==> config.mk <==
export PLATFORM = asap7
export DESIGN_NAME = jtag_master
export DESIGN_NICKNAME = d
export VERILOG_FILES = /design/src/rtl/jtag_master.sv
export SDC_FILE = /design/constraint.sdc
export NUM_CORES = 1
export LEC_CHECK = 0
export ABC_AREA = 1
export ABC_CLOCK_PERIOD_IN_PS = 310
export BUFFER_PORTS_ARGS = -buffer_cell BUFx4_ASAP7_75t_R
export CAP_MARGIN = 20
export CELL_PAD_IN_SITES_DETAIL_PLACEMENT = 1
export CELL_PAD_IN_SITES_GLOBAL_PLACEMENT = 2
export CORE_ASPECT_RATIO = 1.4
export CORE_MARGIN = 1.2
export CORE_UTILIZATION = 35
export CORNER = TC
export DETAILED_ROUTE_END_ITERATION = 8
export GPL_TIMING_DRIVEN = 0
export PLACE_DENSITY_LB_ADDON = 0.1
export SYNTH_ARGS = -nofsm -noshare
export SYNTH_HDL_FRONTEND = slang
export SYNTH_SLANG_ARGS = --single-unit
==> constraint.sdc <==
# times in ps, capacitances in fF
create_clock -name clk -period 310 [get_ports clk]
set_clock_uncertainty 5 [all_clocks]
set_input_delay 62 -clock clk [delete_from_list [all_inputs] [get_ports clk]]
set_output_delay 62 -clock clk [all_outputs]
set_load 3 [all_outputs]
==> src/rtl/jtag_master.sv <==
`default_nettype none
// ============================================================================
//  Module      : jtag_master
//  Description : Host-side JTAG initiator. Turns single commands (TAP reset,
//                IR shift, DR shift, idle clocking) into TMS walks plus a
//                bit-serial TDI shift, and returns the captured TDO word.
//  Revision    : 1.0 - initial release
// ============================================================================
module jtag_master #(
    parameter int CLK_DIV = 2
) (
    input  logic        clk,
    input  logic        reset,
    input  logic        cmd_valid,
    output logic        cmd_ready,
    input  logic [1:0]  cmd_op,
    input  logic [5:0]  cmd_len,
    input  logic [31:0] cmd_data,
    output logic        rsp_valid,
    output logic [31:0] rsp_data,
    output logic        busy,
    output logic        tck,
    output logic        tms,
    output logic        tdi,
    input  logic        tdo
);

    // Command codes
    localparam logic [1:0] c_op_reset = 2'd0;
    localparam logic [1:0] c_op_ir    = 2'd1;
    localparam logic [1:0] c_op_dr    = 2'd2;
    localparam logic [1:0] c_op_idle  = 2'd3;

    // FSM states; the state names the segment of the next TCK to be started
    localparam logic [1:0] c_st_idle  = 2'd0;
    localparam logic [1:0] c_st_pre   = 2'd1;
    localparam logic [1:0] c_st_shift = 2'd2;
    localparam logic [1:0] c_st_post  = 2'd3;

    // TCK phase points inside one 2*CLK_DIV period
    localparam logic [8:0] c_half = 9'(CLK_DIV);
    localparam logic [8:0] c_last = 9'(2 * CLK_DIV - 1);

    logic [1:0]  r_state;
    logic [1:0]  r_op;
    logic [5:0]  r_len;
    logic [31:0] r_data;
    logic [5:0]  r_cnt;
    logic [8:0]  r_phase;
    logic [31:0] r_cap;
    logic        r_cap_en;
    logic [4:0]  r_cap_idx;
    logic        r_tck;
    logic        r_tms;
    logic        r_tdi;
    logic        r_rsp_valid;
    logic [31:0] r_rsp_data;

    logic [5:0]  w_len_clamped;
    logic [5:0]  w_pre_len;
    logic [5:0]  w_post_len;
    logic        w_tms;
    logic        w_seg_last;
    logic [1:0]  w_next_state;
    logic        w_done;
    logic        w_is_shift_op;

    // Effective length: 0 becomes 1, anything above 32 becomes 32
    always_comb begin
        w_len_clamped = cmd_len;
        if (cmd_len == 6'd0) begin
            w_len_clamped = 6'd1;
        end else if (cmd_len > 6'd32) begin
            w_len_clamped = 6'd32;
        end
    end

    // Per-command segment lengths (TCK counts in PRE and POST)
    always_comb begin
        w_pre_len  = 6'd1;
        w_post_len = 6'd0;
        case (r_op)
            c_op_reset: begin w_pre_len = 6'd5; w_post_len = 6'd1; end
            c_op_ir:    begin w_pre_len = 6'd4; w_post_len = 6'd2; end
            c_op_dr:    begin w_pre_len = 6'd3; w_post_len = 6'd2; end
            default:    begin w_pre_len = 6'd1; w_post_len = r_len - 6'd1; end
        endcase
    end

    assign w_is_shift_op = (r_op == c_op_ir) || (r_op == c_op_dr);
    assign w_done        = (r_state == c_st_post) && (r_cnt == w_post_len);

    // TMS for the TCK about to start, and where the walk goes next
    always_comb begin
        w_tms        = 1'b0;
        w_seg_last   = 1'b0;
        w_next_state = r_state;
        case (r_state)
            c_st_pre: begin
                case (r_op)
                    c_op_reset: w_tms = 1'b1;
                    c_op_ir:    w_tms = (r_cnt < 6'd2);
                    c_op_dr:    w_tms = (r_cnt == 6'd0);
                    default:    w_tms = 1'b0;
                endcase
                w_seg_last   = (r_cnt == w_pre_len - 6'd1);
                w_next_state = w_is_shift_op ? c_st_shift : c_st_post;
            end
            c_st_shift: begin
                w_tms        = (r_cnt == r_len - 6'd1);
                w_seg_last   = (r_cnt == r_len - 6'd1);
                w_next_state = c_st_post;
            end
            c_st_post: begin
                w_tms = w_is_shift_op && (r_cnt == 6'd0);
            end
            default: begin
                w_tms = 1'b0;
            end
        endcase
    end

    // Command FSM, TCK phase generator, TMS/TDI drive and TDO capture
    always_ff @(posedge clk) begin
        if (reset) begin
            r_state     <= c_st_idle;
            r_op        <= c_op_reset;
            r_len       <= 6'd0;
            r_data      <= 32'd0;
            r_cnt       <= 6'd0;
            r_phase     <= 9'd0;
            r_cap       <= 32'd0;
            r_cap_en    <= 1'b0;
            r_cap_idx   <= 5'd0;
            r_tck       <= 1'b0;
            r_tms       <= 1'b1;
            r_tdi       <= 1'b0;
            r_rsp_valid <= 1'b0;
            r_rsp_data  <= 32'd0;
        end else begin
            r_rsp_valid <= 1'b0;
            if (r_state == c_st_idle) begin
                if (cmd_valid) begin
                    r_op     <= cmd_op;
                    r_len    <= w_len_clamped;
                    r_data   <= cmd_data;
                    r_cnt    <= 6'd0;
                    r_phase  <= 9'd0;
                    r_cap    <= 32'd0;
                    r_cap_en <= 1'b0;
                    r_state  <= c_st_pre;
                end
            end else begin
                r_phase <= (r_phase == c_last) ? 9'd0 : r_phase + 9'd1;
                if (r_phase == 9'd0) begin
                    // Falling edge: finish, or launch the next TCK
                    r_tck <= 1'b0;
                    if (w_done) begin
                        r_state     <= c_st_idle;
                        r_cnt       <= 6'd0;
                        r_phase     <= 9'd0;
                        r_cap_en    <= 1'b0;
                        r_rsp_valid <= 1'b1;
                        r_rsp_data  <= r_cap;
                    end else begin
                        r_tms     <= w_tms;
                        r_tdi     <= (r_state == c_st_shift) ? r_data[r_cnt[4:0]] : 1'b0;
                        r_cap_en  <= (r_state == c_st_shift);
                        r_cap_idx <= r_cnt[4:0];
                        if (w_seg_last && (r_state != c_st_post)) begin
                            r_state <= w_next_state;
                            r_cnt   <= 6'd0;
                        end else begin
                            r_cnt <= r_cnt + 6'd1;
                        end
                    end
                end else if (r_phase == c_half) begin
                    // Rising edge: TDO is sampled together with TCK going high
                    r_tck <= 1'b1;
                    if (r_cap_en) begin
                        r_cap[r_cap_idx] <= tdo;
                    end
                end
            end
        end
    end

    assign cmd_ready = (r_state == c_st_idle) && !reset;
    assign busy      = (r_state != c_st_idle);
    assign tck       = r_tck;
    assign tms       = r_tms;
    assign tdi       = r_tdi;
    assign rsp_valid = r_rsp_valid;
    assign rsp_data  = r_rsp_data;

endmodule
`default_nettype wire

==> impl_metrics.py, run 1 <==
metrics = {
    "route": {
        "first_iter_violations": 62,
        "wirelength_um": 2430,
        "vias": 7291,
        "drt_pass1_iterations": 4,
        "ant_nets": 0,
        "vias_per_cell": 6.55,
        "drc": 0,
        "detail_route.wl_per_cell_um": 2.18,
    },
    "cts": {
        "cts_buffers": 17,
        "cts_buffer_depth": 2,
        "root_buffer": "BUFx4",
        "htreeDepth": 4,
        "worstSkewPairLatency_ps": 85,
        "cts_tree": "done",
        "path_clk_slew_ps": 14,
        "clkSinkCount": 131,
    },
    "pwr": {
        "clkPwrFrac": 0.208,
        "p_switching_mw": 0.889,
        "leakage_nw": 122,
        "vdd_ir_drop_max_uv": 4460,
        "p_int_mw": 1.42,
        "comb_power_share": 0.496,
        "powerDensity_nw_per_um2": 18500,
        "switching_share": 0.386,
        "pwr-share-seq": 0.296,
    },
    "sta": {
        "fin_ws_ps": -30.7,
        "rsz0062_at_grt": "true",
        "finalSetupViolations": 50,
        "maxSlewViolCount": 0,
        "fmaxAchievable_mhz": 2930,
        "maxSlewHeadroom": 0.768,
        "finalCriticalPeriod_ps": 341,
        "hold_viol": 0,
        "period_share": 1.10,
        "worst_slew_pin_slew_ps": 74.2,
        "holdWs_ps": 18.0,
    },
    "layout": {
        "nets": 997,
        "num_antenna_cells": 0,
        "syn_to_final_growth_pct": 22.7,
        "drive_gt1_frac": 0.417,
        "final_area_um2": 124,
    },
    "synthesis": {
        "synth_comb_area_leader": "compound AO/OA/AOI/OAI gates",
        "synth_most_common_cell": "DFFHQNx1",
        "syn_area_um2": 101,
        "synth_simple_gate_area_frac": 0.147,
        "synthCells": 793,
        "synth_compound_area_frac": 0.353,
        "ys_seq_area_frac": 0.377,
        "synth_fp_nets": 837,
        "yosysTopAreaCellShare": 0.377,
        "synth_common_cells": "DFFHQNx1 (131), OA21x2 (121), AOI21x1 (108)",
        "ys_seq_elements": 131,
        "yosys.area.top_type": "DFFHQNx1",
        "yosys_warnings": 1,
        "synthAdderAreaFrac": 0,
        "synth_xor_area_frac": 0.0175,
        "synth_area_leaders": "DFFHQNx1 (38%), AOI21x1 (12%), OA21x2 (12%), AO21x1 (6.4%), INVx1 (4.0%)",
        "yosysUniqueCellTypes": 36,
        "synth-main-ff-cell": "DFFHQNx1",
        "synth.avg_cell_area_um2": 0.128,
        "synthArstFlopShare": 0,
    },
    "global_route": {
        "grt_pass1_wl_um": 3800,
        "use_m3": 0.199,
        "grt_use_total": 0.0797,
        "use_m2": 0.140,
        "grt_pass1_vias": 7375,
        "grt_max_degree": 17,
        "busiest_layer": "M3",
        "grt_use_m4": 0.0203,
        "gr-total-overflow": 0,
    },
    "hold_path": {
        "min_path_type": "in2reg",
    },
    "die": {
        "die_w_um": 16.8,
        "dieArea_um2": 378,
        "ioPinCount": 82,
        "rows": 74,
        "start_util": 0.355,
        "die_y_um": 22.5,
        "core-area_um2": 286,
    },
    "run_status": {
        "violations": "negative setup slack",
        "status": "finished, violations left",
    },
    "setup_path": {
        "cp_max_fo": 10,
        "arrival_ps": 407,
        "required_ps": 376,
        "critPathKind": "reg2reg",
        "endpoint_kind": "register",
        "start_kind": "register",
    },
    "place": {
        "post_dp_cell_area_um2": 114,
        "gp_congestion": 0.559,
        "dpl.hpwl_um": 1900,
        "port_buffers": 81,
    },
    "run": {
        "maxCapViolations": 0,
    },
}
through the flow:
step,worst slack (ps),util,TNS (ps),cells,power (mW)
after detailed placement,-36.9,0.399,-1753,1022,1.75
after global routing,-40.2,0.435,-1795,1113,2.38
final,-30.7,0.435,-1261,1113,2.31
after floorplan,-10.4,-,-355,793,1.58
after global placement,-33.5,0.399,-1558,1022,1.74
after CTS,-30.3,0.428,-1268,1091,2.29
per-layer routing:
| metal | share of wire | routed length (µm) |
|---|---|---|
| M3 | 0.59 | 1440 |
| M6 | 0 | 0 |
| M7 | 0 | 0 |
| M2 | 0.35 | 844 |
| M5 | 0.026 | 62 |
| M4 | 0.036 | 87 |
kinds of logic (layout without fill, tap and decap cells):
logic type,Yosys count,after routing
xor gates and xnor gates,11,11
buffers and inverters,160,332
AOI/OAI and AO/OA,339,339
DFF,131,131
and+or+nand+nor,152,152
cell type report:
class	count	area (µm²)
Multi-Input combinational cell	502	52.8
Clock inverter	3	0.219
Timing Repair Buffer	141	13.4
Tap cell	148	4.32
Clock buffer	28	4.48
Fill cell	1810	162
Sequential cell	131	38.2
Buffer	63	6.66
Inverter	97	4.33
power by group through the flow:
stage	Sequential [mW]	Clock, mW	Combinational [mW]
after floorplan	0.693	0	0.882
after global placement	0.700	0	1.04
after detailed placement	0.701	0	1.05
after CTS	0.684	0.487	1.11
after global routing	0.688	0.504	1.19
final	0.683	0.480	1.14
cells in the final DEF, fill, tap and decap left out, types with 2 or more instances in the layout:
cell / netlist / final
AND4x1: 9 / 9
INVx3: 1 / 5
OR3x1: 5 / 5
DFFHQNx2: 0 / 2
AND3x1: 25 / 24
AO21x1: 74 / 73
AOI21x1: 108 / 108
BUFx4f: 2 / 4
NAND2x1: 25 / 25
OA211x2: 6 / 6
BUFx12f: 5 / 5
AO22x1: 6 / 6
NAND3x1: 5 / 5
NOR2x2: 3 / 6
OAI21x1: 20 / 20
BUFx6f: 5 / 13
OR5x1: 2 / 2
OR4x1: 2 / 2
AO221x1: 2 / 2
INVx2: 3 / 2
BUFx3: 2 / 24
BUFx10: 3 / 20
INVx1: 93 / 93
DFFHQNx1: 131 / 129
AND5x1: 24 / 24
NOR2x1: 36 / 33
XOR2x2: 9 / 9
AND2x2: 13 / 13
OA21x2: 121 / 121
BUFx2: 46 / 83
BUFx4: 0 / 82
worst max-delay path, cell delays in order (launching register included):
cell and delay (ps):
DFFHQNx1 52, BUFx12 31, NAND2x2 19, NOR2x2 21, INVx3 12, NAND2x1 10, NOR2x1 12, OAI21x1 16
OAI21x1 25, AND4x2 44, BUFx12f 23, BUFx6f 25, OA21x2 22
flip-flops by register name (all words and copies together) (netlist names):
register,count
rsp_valid,1
r_cnt,6
rsp_data,32
r_phase,9
tck,1
r_cap,32
r_cap_idx,5
r_len,6
tdi,1
r_data,32
r_cap_en,1
r_state,2
r_op,2
tms,1
what timing repair did:
item	4_1_cts	5_1_grt
resized for setup	13	8
endpoints found under the hold margin	21	13
setup endpoints to repair	82	89
setup buffers	16	9
gates cloned	1	1
hold buffers	21	13
pin swaps	16	7
final timing paths:
check,startpoint,to,slack [ps],cells past startpoint
worst max-delay path,r_len[0],rsp_data[31],-31,12
worst min-delay path,cmd_len[1],r_len[1],18,3
worst max register to register,r_len[0],rsp_data[31],-31,12
worst min register to register,tms,tms,50,1
Power figures use the tool's default switching activity.
==> inputs of run 2 (changes only) <==
ABC_CLOCK_PERIOD_IN_PS = 400   (was 310)
CORE_UTILIZATION = 42   (was 35)
CTS_CLUSTER_DIAMETER = 5   (was default)
clock period = 400 ps   (was 310 ps; I/O delays follow)
==> run 2 against run 1 <==
  * The flow now finishes without violations
  * First-iteration DRC count rose to 2.7 times the previous value
  * Fmax shrank 4.2%
  * Sequential cell count unchanged
  * Power is 20% lower
==> impl_metrics.py, run 2 (synthesis gave the netlist of run 1 again) <==
metrics = {
    "place": {
        "gp_congestion": 0.569,
        "dpl.hpwl_um": 1830,
        "port_buffers": 81,
    },
    "hold_path": {
        "min_path_type": "in2reg",
        "holdPathStages": 2,
        "worstHoldStart": "cmd_data[30]",
        "min_to": "r_data[30]",
    },
    "global_route": {
        "gr-total-overflow": 0,
        "grt_pass1_vias": 7309,
        "grt_pass1_wl_um": 3720,
        "grt_max_degree": 17,
        "grt_use_total": 0.0902,
    },
    "route": {
        "drc": 0,
        "wirelength_um": 2310,
        "routed-wl-m3_um": 1340,
        "vias": 7049,
        "first_iter_violations": 167,
        "top_layer": "M5",
        "wl_m2_um": 812,
        "m4_length_um": 96,
        "ant_nets": 0,
        "drt_pass1_iterations": 4,
        "vias_per_cell": 6.78,
        "detail_route.wl_per_cell_um": 2.22,
    },
    "setup_path": {
        "required_ps": 473,
        "worstRegToRegCells": 12,
        "cp_max_fo": 10,
        "arrival_ps": 428,
        "reg2reg_from": "r_len[1]",
        "endpoint_kind": "register",
        "critPathKind": "reg2reg",
        "start_kind": "register",
        "reg2reg_slack_ps": 44,
        "r2r-end": "rsp_data[16]",
    },
    "layout": {
        "nFillCells": 1639,
        "final_cell_mix": "DFFHQNx1 (131), OA21x2 (121), AOI21x1 (108)",
        "nets": 937,
        "final_common_cell": "DFFHQNx1",
        "final-seq-area_um2": 38.2,
        "multi_input_area_um2": 52.5,
        "fin_util": 0.509,
        "num_antenna_cells": 0,
        "syn_to_final_growth_pct": 18.7,
        "drive_gt1_frac": 0.371,
    },
    "pwr": {
        "comb_power_share": 0.438,
        "p_total_mw": 1.85,
        "leakage_nw": 117,
        "vdd_ir_drop_max_uv": 3730,
        "pwr-share-seq": 0.286,
        "p_switching_mw": 0.681,
        "powerDensity_nw_per_um2": 15400,
        "p_int_mw": 1.17,
        "clkPwrFrac": 0.276,
        "switching_share": 0.368,
    },
    "cts": {
        "cts_tree": "done",
        "cts_buffers": 17,
        "path_clk_slew_ps": 16,
        "cts_resized": 0,
        "clkSinkCount": 131,
        "root_buffer": "BUFx4",
        "ctsHoldBuffers": 0,
        "htreeDepth": 4,
        "cts_buffer_depth": 2,
        "cts_setup_buffers": 0,
        "worstSkewPairLatency_ps": 85,
    },
    "sta": {
        "rsz0062_at_grt": "false",
        "fin_tns_setup_ps": 0,
        "finalSetupViolations": 0,
        "period_share": 0.889,
        "hold_viol": 0,
        "maxSlewViolCount": 0,
        "finalCriticalPeriod_ps": 356,
        "worst_slew_pin_slew_ps": 74.7,
        "fmaxAchievable_mhz": 2810,
        "maxSlewHeadroom": 0.767,
    },
    "die": {
        "die_y_um": 20.8,
        "start_util": 0.429,
        "die_w_um": 15.5,
        "ioPinCount": 82,
        "core-area_um2": 236,
        "dieArea_um2": 323,
        "rows": 67,
    },
    "run_status": {
        "status": "complete, no violations",
    },
    "run": {
        "maxCapViolations": 0,
    },
}
==> run 2: cell count changes in the layout (fill, tap and decap cells not counted), moves of 3 or more <==
cell and delta:
INVx3 -4, BUFx10 +4, BUFx6f -8, NOR2x2 -3
BUFx2 -35, BUFx24 +4, NOR2x1 +3, BUFx3 -22
==> run 2: metrics by stage <==
| step | area (µm²) | std cells | worst slack, ps | hold WS [ps] |
|---|---|---|---|---|
| 2_1_floorplan | 101 | 793 | 75.5 | 45.3 |
| 3_3_place_gp | 114 | 1008 | 51.9 | 50.2 |
| 3_5_place_dp | 114 | 1008 | 47.1 | 50.8 |
| 4_1_cts | 120 | 1040 | 46.9 | 17.3 |
| 5_1_grt | 120 | 1040 | 32.2 | 14.2 |
| 6_report | 120 | 1040 | 44.5 | 20.4 |
==> run 2: cell type report <==
cell class,instances,share of cell area
inverters,97,0.0359
flip-flops and latches,131,0.317
plain buffers,63,0.0533
multi-input cells,502,0.436
clock buffers,32,0.0561
repair buffers,81,0.0687
well taps,134,0.0325
==> run 2: worst max-delay path by stage <==
| stage | to | startpoint | slack (ps) | cells past startpoint |
|---|---|---|---|---|
| after CTS | rsp_data[18] | r_len[1] | 47 | 12 |
| final | rsp_data[16] | r_len[1] | 44 | 12 |
| after global placement | rsp_data[16] | r_len[1] | 52 | 11 |
| after detailed placement | rsp_data[18] | r_len[1] | 47 | 11 |
| after floorplan | rsp_data[10] | r_len[1] | 76 | 11 |
| after global routing | rsp_data[16] | r_len[1] | 32 | 12 |
==> run 2: routing by layer <==
metal,vias to the layer above,track usage
M1,2925,-
M2,3848,0.164
M3,213,0.220
M4,63,0.0215
M5,0,0.0246
M6,0,0
M7,-,0
==> run 2: critical path, stage by stage (launching register included) <==
cell      delay (ps)
DFFHQNx1          79
NAND2x2           31
NOR2x2            24
INVx3             12
NAND2x1           10
NOR2x1            12
OAI21x1           15
OAI21x1           25
AND4x2            47
BUFx12f           24
BUFx12f           23
AOI21x1           11
OA21x2            19
==> run 2: power groups by stage <==
stage | Combinational, mW | Clock, mW | Sequential (mW)
floorplan | 0.683 | 0 | 0.537
global placement | 0.802 | 0 | 0.542
detailed placement | 0.812 | 0 | 0.543
CTS | 0.814 | 0.516 | 0.531
global route | 0.850 | 0.527 | 0.533
finish | 0.811 | 0.511 | 0.530
==> inputs of run 3 (changes only) <==
CORE_ASPECT_RATIO = 0.6   (was 1.4)
==> run 3 against run 2 <==
  * Utilization decreased by 1.1 points
  * Register-to-register slack about the same
  * Power decreased by 1.9%
  * First-iteration DRC count decreased by 19%
  * Fmax increased by 0.30%
  * Setup slack improved by 1.1 ps
  * Via count increased by 8.1%
  * Combinational power increased by 2%
  * Die area increased by 0.42%
  * Final area decreased by 1.8%
  * Clock power decreased by 10%
  * Final cell count decreased by 4.4%
  * Critical endpoint is now r_state[0]
==> impl_metrics.py, run 3 (synthesis gave the netlist of run 1 again) <==
metrics = {
    "sta": {
        "maxSlewViolCount": 0,
        "hold_viol": 0,
        "maxSlewHeadroom": 0.764,
        "finalCriticalPeriod_ps": 354,
        "rsz0062_at_grt": "false",
        "finalSetupViolations": 0,
        "worst_slew_pin_slew_ps": 75.6,
        "fin_tns_setup_ps": 0,
        "fmaxAchievable_mhz": 2820,
        "period_share": 0.886,
    },
    "setup_path": {
        "critPathKind": "reg2reg",
        "cp_max_fo": 7,
        "required_ps": 466,
        "start_kind": "register",
        "endpoint_kind": "register",
        "arrival_ps": 420,
    },
    "die": {
        "ioPinCount": 82,
        "rows": 44,
        "start_util": 0.427,
        "dieArea_um2": 324,
        "core-area_um2": 237,
        "die_w_um": 22.5,
        "die_y_um": 14.4,
    },
    "cts": {
        "cts_tree": "done",
        "path_clk_slew_ps": 15,
        "htreeDepth": 4,
        "cts_setup_buffers": 0,
        "worstSkewPairLatency_ps": 86,
        "root_buffer": "BUFx4",
        "cts_buffers": 17,
        "clkSinkCount": 131,
        "cts_buffer_depth": 2,
        "cts_resized": 0,
        "ctsHoldBuffers": 0,
    },
    "pwr": {
        "vdd_ir_drop_max_uv": 4420,
        "powerDensity_nw_per_um2": 15400,
        "leakage_nw": 116,
        "p_total_mw": 1.82,
    },
    "global_route": {
        "grt_pass1_wl_um": 3930,
        "gr-total-overflow": 0,
        "grt_use_total": 0.0964,
        "grt_max_degree": 17,
        "grt_pass1_vias": 7120,
    },
    "route": {
        "detail_route.wl_per_cell_um": 2.57,
        "drt_pass1_iterations": 3,
        "wl_m2_um": 1270,
        "first_iter_violations": 136,
        "vias": 7621,
        "ant_nets": 0,
        "routed-wl-m3_um": 1030,
        "wirelength_um": 2560,
        "vias_per_cell": 7.67,
        "drc": 0,
        "m4_length_um": 188,
    },
    "layout": {
        "syn_to_final_growth_pct": 16.6,
        "drive_gt1_frac": 0.371,
        "final-seq-area_um2": 38.2,
        "finalNonFillerCells": 994,
        "final_cell_mix": "DFFHQNx1 (131), OA21x2 (121), AOI21x1 (108)",
        "nets": 937,
        "nFillCells": 1561,
        "final_common_cell": "DFFHQNx1",
        "final_area_um2": 118,
        "multi_input_area_um2": 52.5,
        "num_antenna_cells": 0,
    },
    "place": {
        "post_dp_cell_area_um2": 112,
        "dpl.hpwl_um": 1940,
        "gp_congestion": 0.560,
        "dpl.cell_count": 962,
        "port_buffers": 81,
    },
    "run_status": {
        "status": "complete, no violations",
    },
    "run": {
        "maxCapViolations": 0,
    },
    "hold_path": {
        "min_path_type": "in2reg",
    },
}
run 3: cell count changes in the layout (fill, tap and decap cells not counted), sizes merged:
cell,before,now
BUF,176,173
INV,97,100
run 3: cell type report:
class,instances,share of cell area
clock inverters,3,0.00185
repair buffers,81,0.0699
clock buffers,29,0.0487
well taps,88,0.0217
inverters,97,0.0365
flip-flops and latches,131,0.323
plain buffers,63,0.0543
multi-input cells,502,0.444
run 3: worst max-delay path, cell delays in order, from the launching register on:
cell and delay [ps]:
DFFHQNx1 79, NAND2x2 31, NOR2x2 24, INVx3 12
NAND2x1 10, NOR2x1 12, OAI21x1 16, OAI21x1 25
NAND2x1 15, OAI21x1 29, OAI21x1 34, AND2x2 35
NOR2x2 10
run 3: path summary, 6_finish.rpt:
| check | depth (start not counted) | slack, ps | start | endpoint |
|---|---|---|---|---|
| worst max-delay path | 12 | 46 | r_len[1] | r_state[0] |
| worst max register to register | 12 | 46 | r_len[1] | r_state[0] |
| worst min register to register | 1 | 53 | tms | tms |
| worst min-delay path | 2 | 20 | cmd_data[25] | r_data[25] |
run 3: per-stage QoR:
stage               worst slack, ps  utilization  hold slack, ps
CTS                            47.0        0.498            15.8
finish                         45.5        0.498            19.8
detailed placement             49.0        0.473            52.6
floorplan                      75.5            -            45.3
global route                   30.3        0.498            13.1
global placement               50.3        0.473            51.0
run 3: metal layers:
layer | vias up | part of all wire | global-route usage
M6 | 0 | 0 | 0
M1 | 2924 | - | -
M3 | 408 | 0.40 | 0.157
M7 | - | 0 | 0
M2 | 4215 | 0.50 | 0.266
M5 | 0 | 0.024 | 0.0229
M4 | 74 | 0.074 | 0.0276
run 3: report_power, final:
part | total [mW] | leakage [nW] | switching (mW) | internal, mW
combinational | 0.826 | 77.9 | 0.492 | 0.334
sequential | 0.530 | 29.0 | 0.0428 | 0.488
clock | 0.460 | 8.77 | 0.162 | 0.297
